<file path="src/rtl/bias_add_sat_relu.sv">
// bias_add_sat_relu
//   Adds a runtime-loadable per-lane bias to every adder-tree output lane,
//   saturates each lane to DATA_W bits and optionally applies ReLU. The
//   datapath is a 2-stage valid/ready pipeline. A bank of DEPTH bias groups
//   is selected by a group pointer that advances on each accepted in_last
//   and wraps after num_groups groups.
//
// Ports
//   clk, rst_n        clock; asynchronous active-low reset
//   bias_we/_waddr    write one whole bias group (bias_wdata, lane k at
//   /_wdata           [BIAS_W*(k+1)-1 : BIAS_W*k])
//   num_groups        groups used by the current layer (1..DEPTH)
//   relu_en           clamp negative results to zero (applied in stage 2)
//   start             clears the group pointer and sat_flag
//   in_valid/in_ready input beat handshake; in_data packed as bias_wdata
//   in_last           last beat of the current group
//   out_valid/ready   output beat handshake; out_data packed as in_data
//   group_idx         current group pointer
//   sat_flag          sticky: some lane clipped since start or reset
module bias_add_sat_relu #(
    parameter int N_adder_tree = 16,
    parameter int DATA_W       = 18,
    parameter int BIAS_W       = 18,
    parameter int DEPTH        = 8,
    parameter int ADDR_W       = 3
) (
    input  logic                           clk,
    input  logic                           rst_n,
    input  logic                           bias_we,
    input  logic [ADDR_W-1:0]              bias_waddr,
    input  logic [N_adder_tree*BIAS_W-1:0] bias_wdata,
    input  logic [ADDR_W:0]                num_groups,
    input  logic                           relu_en,
    input  logic                           start,
    input  logic                           in_valid,
    output logic                           in_ready,
    input  logic [N_adder_tree*DATA_W-1:0] in_data,
    input  logic                           in_last,
    output logic                           out_valid,
    input  logic                           out_ready,
    output logic [N_adder_tree*DATA_W-1:0] out_data,
    output logic [ADDR_W-1:0]              group_idx,
    output logic                           sat_flag
);

    // Stage-1 sums carry one guard bit so the overflow is visible in stage 2.
    localparam int SW = DATA_W + 1;

    logic [N_adder_tree*BIAS_W-1:0] bank_q [DEPTH];

    logic [ADDR_W-1:0]              grp_q, grp_d;
    logic                           sat_q, sat_d;
    logic                           s1_valid_q;
    logic [N_adder_tree*SW-1:0]     s1_data_q, s1_data_d;
    logic                           out_valid_q;
    logic [N_adder_tree*DATA_W-1:0] out_data_q, out_data_d;

    logic                           adv;
    logic                           accept;
    logic                           clip_any;
    logic [N_adder_tree*BIAS_W-1:0] bias_rd;
    logic [ADDR_W:0]                ng_m1;
    logic [ADDR_W-1:0]              last_grp;
    logic [SW-1:0]                  s2_lane;
    logic [DATA_W-1:0]              s2_res;

    assign adv       = !out_valid_q || out_ready;
    assign accept    = in_valid && adv;
    assign in_ready  = adv;
    assign out_valid = out_valid_q;
    assign out_data  = out_data_q;
    assign group_idx = grp_q;
    assign sat_flag  = sat_q;

    // Registered bank read: a same-cycle write is seen only by later beats.
    assign bias_rd = bank_q[grp_q];

    // Illegal num_groups falls back to using the full bank.
    always_comb begin
        ng_m1 = num_groups - 1'b1;
        if (num_groups == '0 || num_groups > (ADDR_W+1)'(DEPTH)) begin
            last_grp = ADDR_W'(DEPTH - 1);
        end else begin
            last_grp = ng_m1[ADDR_W-1:0];
        end
    end

    // Group pointer; start wins over a simultaneous in_last.
    always_comb begin
        grp_d = grp_q;
        if (start) begin
            grp_d = '0;
        end else if (accept && in_last) begin
            grp_d = (grp_q >= last_grp) ? '0 : grp_q + 1'b1;
        end
    end

    // Stage 1: sign-extended add at DATA_W+1 bits.
    always_comb begin
        s1_data_d = '0;
        for (int unsigned k = 0; k < N_adder_tree; k++) begin
            s1_data_d[k*SW +: SW] =
                {in_data[k*DATA_W + DATA_W - 1], in_data[k*DATA_W +: DATA_W]} +
                {{(SW-BIAS_W){bias_rd[k*BIAS_W + BIAS_W - 1]}}, bias_rd[k*BIAS_W +: BIAS_W]};
        end
    end

    // Stage 2: saturate (guard bit differs from sign bit => overflow), then ReLU.
    always_comb begin
        out_data_d = '0;
        clip_any   = 1'b0;
        s2_lane    = '0;
        s2_res     = '0;
        for (int unsigned k = 0; k < N_adder_tree; k++) begin
            s2_lane = s1_data_q[k*SW +: SW];
            if (s2_lane[SW-1] != s2_lane[SW-2]) begin
                clip_any = 1'b1;
                s2_res   = s2_lane[SW-1] ? {1'b1, {(DATA_W-1){1'b0}}}
                                         : {1'b0, {(DATA_W-1){1'b1}}};
            end else begin
                s2_res = s2_lane[DATA_W-1:0];
            end
            if (relu_en && s2_res[DATA_W-1]) begin
                s2_res = '0;
            end
            out_data_d[k*DATA_W +: DATA_W] = s2_res;
        end
    end

    // Clip detection is taken before ReLU; start clears with priority.
    always_comb begin
        sat_d = sat_q;
        if (start) begin
            sat_d = 1'b0;
        end else if (adv && s1_valid_q && clip_any) begin
            sat_d = 1'b1;
        end
    end

    always_ff @(posedge clk or negedge rst_n) begin
        if (!rst_n) begin
            grp_q       <= '0;
            sat_q       <= 1'b0;
            s1_valid_q  <= 1'b0;
            s1_data_q   <= '0;
            out_valid_q <= 1'b0;
            out_data_q  <= '0;
        end else begin
            grp_q <= grp_d;
            sat_q <= sat_d;
            if (adv) begin
                s1_valid_q  <= in_valid;
                out_valid_q <= s1_valid_q;
                if (in_valid) begin
                    s1_data_q <= s1_data_d;
                end
                if (s1_valid_q) begin
                    out_data_q <= out_data_d;
                end
            end
        end
    end

    // Bias bank; writes are independent of the pipeline handshake, and
    // addresses beyond DEPTH-1 match no entry.
    always_ff @(posedge clk or negedge rst_n) begin
        if (!rst_n) begin
            for (int unsigned g = 0; g < DEPTH; g++) begin
                bank_q[g] <= '0;
            end
        end else begin
            for (int unsigned g = 0; g < DEPTH; g++) begin
                if (bias_we && bias_waddr == ADDR_W'(g)) begin
                    bank_q[g] <= bias_wdata;
                end
            end
        end
    end

endmodule

</file>
<file path="config.mk">
export PLATFORM = asap7
export DESIGN_NAME = bias_add_sat_relu
export DESIGN_NICKNAME = d
export VERILOG_FILES = /design/src/rtl/bias_add_sat_relu.sv
export SDC_FILE = /design/constraint.sdc
export NUM_CORES = 2
export LEC_CHECK = 0
export ABC_AREA = 1
export BUFFER_PORTS_ARGS = -buffer_cell BUFx2_ASAP7_75t_R
export CORE_AREA = 1 1 95.1 95.3
export CORNER = BC
export CTS_CLUSTER_SIZE = 20
export DETAILED_ROUTE_END_ITERATION = 16
export DIE_AREA = 0 0 96.1 96.3
export PLACE_DENSITY = 0.53
export SYNTH_ARGS = -nofsm -noshare
export SYNTH_HDL_FRONTEND = slang
export SYNTH_SLANG_ARGS = --single-unit
</file>
<file path="constraint.sdc">
# times in ps, capacitances in fF
create_clock -name clk -period 390 [get_ports clk]
set_clock_uncertainty 10 [all_clocks]
set_input_delay 19.5 -clock clk [delete_from_list [all_inputs] [get_ports clk]]
set_output_delay 19.5 -clock clk [all_outputs]
set_load 1 [all_outputs]
</file>
Yosys cells after proc, flatten, opt, wreduce, memory -nomap -nowiden
Cells that the tools add are included.
{"block": "totals", "register_bits": 2902, "input_bits": 591}
{"block": "classes", "addsub": 18, "magnitude_cmp": 3, "n_eq_ne": 23, "mux": 73, "n_bitwise": 1, "n_reduce_logical": 37}
{"cell": "$bmux 288 s3", "n": 1}
{"cell": "$mux 18", "n": 48}
{"cell": "$mux 288", "n": 2}
{"cell": "$add 18x18->19", "n": 16}
{"cell": "$logic_and 1x1->1", "n": 28}
{"cell": "$mux 1", "n": 18}
{"cell": "$ne 1x1->1", "n": 16}
{"cell": "$eq 3x3->1 const B", "n": 4}
{"cell": "$mux 3", "n": 4}
{"cell": "$eq 3x2->1 const B", "n": 2}
{"cell": "$ge 4x4->1 const B", "n": 1}
{"cell": "$gt 4x4->1 const B", "n": 1}
{"cell": "$logic_not 4->1", "n": 1}
{"cell": "$not 3->4", "n": 1}
{"cell": "$reduce_and 2->1", "n": 2}
{"cell": "$reduce_bool 2->1", "n": 2}
{"cell": "$add 3x1->3 const B", "n": 1}
{"cell": "$eq 3x1->1 const B", "n": 1}
{"cell": "$ge 3x3->1", "n": 1}
{"cell": "$logic_not 3->1", "n": 1}
{"cell": "$sub 3x1->3 const B", "n": 1}
{"cell": "$logic_or 1x1->1", "n": 2}
{"cell": "$logic_not 1->1", "n": 1}

Depth between registers and ports, before layout
{"block": "depth", "depth_word": 20, "ltp_mapped": 20, "mapped_depth_nobuf": 17}

Worst setup path after synthesis
No wires, ideal clock.
{"block": "synth_timing", "kind": "reg2reg", "startpoint": "register grp_q[0] (netlist: group_idx[0])", "endpoint": "register s1_data_q[207]", "arrival_ps": 345.5, "t_required_ps": 365.2, "path_slack_ps": 19.7, "stages_incl_launch_ff": 17, "synth_period_minus_slack_ps": 370.3, "cell_sequence": "DFFASRHQNx1 -> BUFx6f -> INVx6 -> BUFx12f -> BUFx6f -> BUFx4f -> BUFx3 -> BUFx2 -> AO21x1 -> OA221x2 -> AO21x1 -> XOR2x2 -> AND2x2 -> AOI221x1 -> FAx1 -> AND3x1 -> AO21x1"}
{"block": "synth_via", "elab_chain_cells": 5}
{"item": "from (decl)", "line": "51", "rtl": "logic [ADDR_W-1:0] grp_q, grp_d;"}
{"item": "from (signal assigned)", "line": "149", "rtl": "grp_q <= grp_d;"}
{"item": "$not 3->4 (not written as such)", "line": "76", "rtl": "assign bias_rd = bank_q[grp_q];"}
{"item": "$bmux 288 s3", "line": "76"}
{"item": "$mux 288 (not written as such) (2 in a row)", "line": "76"}
{"item": "$add 18x18->19", "line": "103", "rtl": "{in_data[k*DATA_W + DATA_W - 1], in_data[k*DATA_W +: DATA_W]} +"}
{"item": "named net s1_data_d[207]", "line": "54", "rtl": "logic [N_adder_tree*SW-1:0] s1_data_q, s1_data_d;"}
{"item": "to (signal assigned)", "line": "155", "rtl": "s1_data_q <= s1_data_d;"}
{"item": "to (decl)", "line": "54"}
The timed path passes the listed nets, and every way through them passes these cells. The select of a mux whose other input is x is not followed.
A chain may end at the register's enable or synchronous reset.

Worst setup path after layout
{"block": "layout_timing", "startpoint": "register grp_q[0] (netlist: group_idx[0])", "endpoint": "register s1_data_q[264]"}
Same word-level chain as after synthesis.

==> results.tsv <==
stage	metric	value	unit
outcome	run status	finished with violations	
outcome	failing checks	slew limit, setup timing	
power_and_ir_drop	Static Leakage	1760	nW
timing	Slew Limit Fails	18	
timing	Setup TNS Final	-3867	ps
layout	layout net count	28500	
setup_path	Worst path depth	20	
floorplanning	I/O pin cnt	885	
floorplanning	initial cell density of the core	0.280	
setup_path	CP max FO	27	
timing	fin crit share	1.11	
setup_path	Worst path slowest cell	DFFASRHQNx1	
setup_path	crit-path leading delay family	buffers and inverters	
cts	CTS tree	done	
timing	Fmax achieved	2.30	GHz
setup_path	r2r worst-path depth	20	
placement	placed cell count	23500	
floorplanning	Die W	96.1	um
hold_path	Hold Startpoint	in_data[195]	
detailed_routing	DR vias/cell	7.05	
timing	Worst Tran Pin Value	332	ps
detailed_routing	Residual DRC	0	
cts	clock tree buffer depth	4	
placement	pre-CTS setup slack	-36.3	ps
setup_path	R2R Path Start	group_idx[0]	
global_route	GR Layer Usage M4	0.0326	
floorplanning	die area	0.00925	mm2
cts	Root Buffer	BUFx24	
detailed_routing	via count	206000	
layout	fraction of layout cells with a size suffix above 1	0.369	
timing	final setup violation count	193	
layout	design area	0.00332	mm2
placement	Final GP Congestion	0.586	
detailed_routing	routed len/inst	2.91	um
global_route	grt peak-use layer	M2	
setup_path	cells along the critical path	BUFx3, BUFx12f, CKINVDCx16, BUFx6f, BUFx12f, BUFx10, BUFx6f, AOI21x1, INVx1, AOI21x1, OAI21x1, NAND2x1, NOR2x1, NAND2x1, NOR2x1, AOI21x1, OA21x2, FAx1, AND3x1, AO21x1	
yosys	asr flop ratio synth	1.00	
setup_path	CP Buf/Inv Count	8	
layout	Layout area overhead	34.5	%
detailed_routing	Iteration-0 DRC Markers	3646	
hold_path	Worst Hold Class	in -> reg	
setup_path	Critical Path RT	475	ps
yosys	Mapped Cells	17600	
setup_path	Worst setup EP type	flop	
cts	CTS clock-pin slew for the worst setup and hold paths	15	ps
power_and_ir_drop	total power per unit cell area	17600	mW/mm2
floorplanning	floorplan die height	96.3	um
timing	setup ws final	-44.4	ps
yosys	YS warnings	1	
setup_path	CP dominant cell by count	AOI21x1	
cts	Clock Sinks	2902	
layout	final core utilization	0.376	
yosys	Distinct cells, synth	49	
layout	Antenna Cells	0	
placement	port buffer count	884	
timing	slew margin rel.	-0.0390	
timing	RSZ-0062 raised after global routing	true	
setup_path	Setup crit end	s1_data_q[264]	
hold_path	worst hold path depth	12	
timing	minimum clock period	434	ps
detailed_routing	routed wire length	85000	um
cts	Worst-Skew Late Latency	118	ps
timing	Final Hold Viols	0	
placement	placed instance area	0.00281	mm2
floorplanning	# rows	348	
layout	fin cells	29200	
power_and_ir_drop	VDD IR max	6910	uV
setup_path	r2r setup slk	-44	ps
detailed_routing	DRT Pass-1 Iters	7	
global_route	total global-route track usage	0.107	
global_route	global-route wire length before repair	120000	um
global_route	GRT M2 Usage	0.272	
detailed_routing	Final ANT Viol Nets	0	
setup_path	type of the worst setup path	reg -> reg	
cts	Num CTS Buffers	177	
cts	H-tree depth	4	
yosys	synthesized area	0.00247	mm2
global_route	vias in the first global route	179000	
setup_path	max incr delay on CP	46	ps
global_route	Remaining Overflow, GRT	0	
layout	most frequent cells in the layout	BUFx2, NOR2x1, DFFASRHQNx1, TIEHIx1, AO21x1	
global_route	pin count of the biggest net entering global routing	104	
yosys	Post-synth top flop	DFFASRHQNx1	
yosys	post-synthesis register bit count	2902	
layout	commonest non-fill, non-tap cell in the layout	BUFx2	
global_route	M3 usage	0.206	
yosys	post-synthesis sequential area ratio	0.445	
yosys	synthesized area per cell	0.140	um2
setup_path	Worst Setup SP	group_idx[0]	
power_and_ir_drop	overall power	58.5	mW
setup_path	RR Endpoint	s1_data_q[264]	
placement	HPWL Detailed	62700	um
run	# Max-Cap Violations	0	
setup_path	arrival time at the worst endpoint	520	ps
timing	final hold slack	6.90	ps
setup_path	CP Launch Type	flop	
floorplanning	Core ar.	0.00884	mm2
-- tightest hold or removal path: cells and delay by family --
family          cells  cell delay (ps)
xor+xnor            1               14
compound gates      5               32
buf+inv             5               64
simple gates        1                8
-- power breakdown --
group          total, mW  switching (mW)  internal, mW
combinational       31.1            15.7          15.4
clock               11.1            4.40          6.72
sequential          16.3            2.36          13.9
total               58.5            22.5          36.1
-- cell families after synthesis --
family / Yosys count / share of synthesized area
other: 1 / 0.0000177
adders and majority gates: 44 / 0.00328
xor gates and xnor gates: 337 / 0.0220
AOI/OAI and AO/OA: 6318 / 0.271
buffers and inverters: 2857 / 0.0690
DFF: 2902 / 0.445
and+or+nand+nor: 5183 / 0.190
-- per-layer routing --
metal / vias up / share of wire / wire length, um
M7: - / 0 / 0
M6: 0 / 0.00011 / 9
M5: 8 / 0.016 / 1390
M4: 993 / 0.11 / 9470
M3: 11600 / 0.46 / 39100
M2: 118000 / 0.41 / 35000
M1: 75100 / - / -
-- state kept, by name, summed over array words and instances (netlist names) --
name,count
bank_q,2304
group_idx,3
out_data,288
out_valid,1
s1_data_q,304
s1_valid_q,1
sat_flag,1
-- how the worst min path moves through the flow --
stage                           endpoint  slack, ps
after floorplan                bank_q[0]         -7
after global placement     s1_data_q[88]         30
after detailed placement   s1_data_q[97]         30
after CTS                 s1_data_q[286]        -65
after global routing       s1_data_q[74]       -0.2
final                     s1_data_q[206]          7
-- synthesized netlist by cell type (8+ instances only) --
| library cell | number | area share |
|---|---|---|
| OR2x2 | 74 | 0.0026 |
| OAI21x1 | 1299 | 0.061 |
| OA22x2 | 18 | 0.0011 |
| BUFx12f | 15 | 0.0016 |
| BUFx2 | 870 | 0.026 |
| AOI211x1 | 117 | 0.0083 |
| AO32x1 | 9 | 0.00042 |
| NAND2x1 | 1369 | 0.048 |
| AOI21x1 | 927 | 0.044 |
| MAJx2 | 12 | 0.00064 |
| OA211x2 | 13 | 0.00061 |
| OAI22x1 | 72 | 0.0042 |
| AOI22x1 | 91 | 0.0054 |
| NAND3x1 | 137 | 0.0089 |
| DFFASRHQNx1 | 2902 | 0.45 |
| NOR3x1 | 62 | 0.0040 |
| XOR2x1 | 21 | 0.0015 |
| AO21x1 | 2462 | 0.087 |
| OA21x2 | 994 | 0.041 |
| AND2x2 | 201 | 0.0071 |
| XOR2x2 | 207 | 0.013 |
| AND3x1 | 158 | 0.0056 |
| BUFx3 | 145 | 0.0051 |
| BUFx6f | 49 | 0.0029 |
| NOR2x2 | 8 | 0.00047 |
| FAx1 | 32 | 0.0026 |
| AO221x1 | 19 | 0.0011 |
| BUFx5 | 21 | 0.00099 |
| NOR2x1 | 3158 | 0.11 |
| BUFx4 | 8 | 0.00033 |
| BUFx4f | 47 | 0.0022 |
| AO22x1 | 283 | 0.015 |
| XNOR2x2 | 107 | 0.0069 |
| AOI221x1 | 8 | 0.00066 |
| INVx1 | 1698 | 0.030 |
-- cell type report --
type	instances	area [um2]
Timing Repair Buffer	8347	689
Multi-Input combinational cell	11900	1210
Fill cell	43500	5510
Tie cell	2902	127
Tap cell	1221	35.6
Sequential cell	2902	1100
Inverter	1702	75.3
Clock buffer	228	86.0
Clock inverter	31	5.76
Timing Repair inverter	1	0.146
-- repair_timing --
action	CTS	global route
gates cloned	9	11
setup endpoints to repair	171	239
endpoints found under the hold margin	5002	233
pin swaps	152	319
resized for setup	215	199
hold buffers	4776	410
setup buffers	92	159
Power figures use the tool's default switching activity.
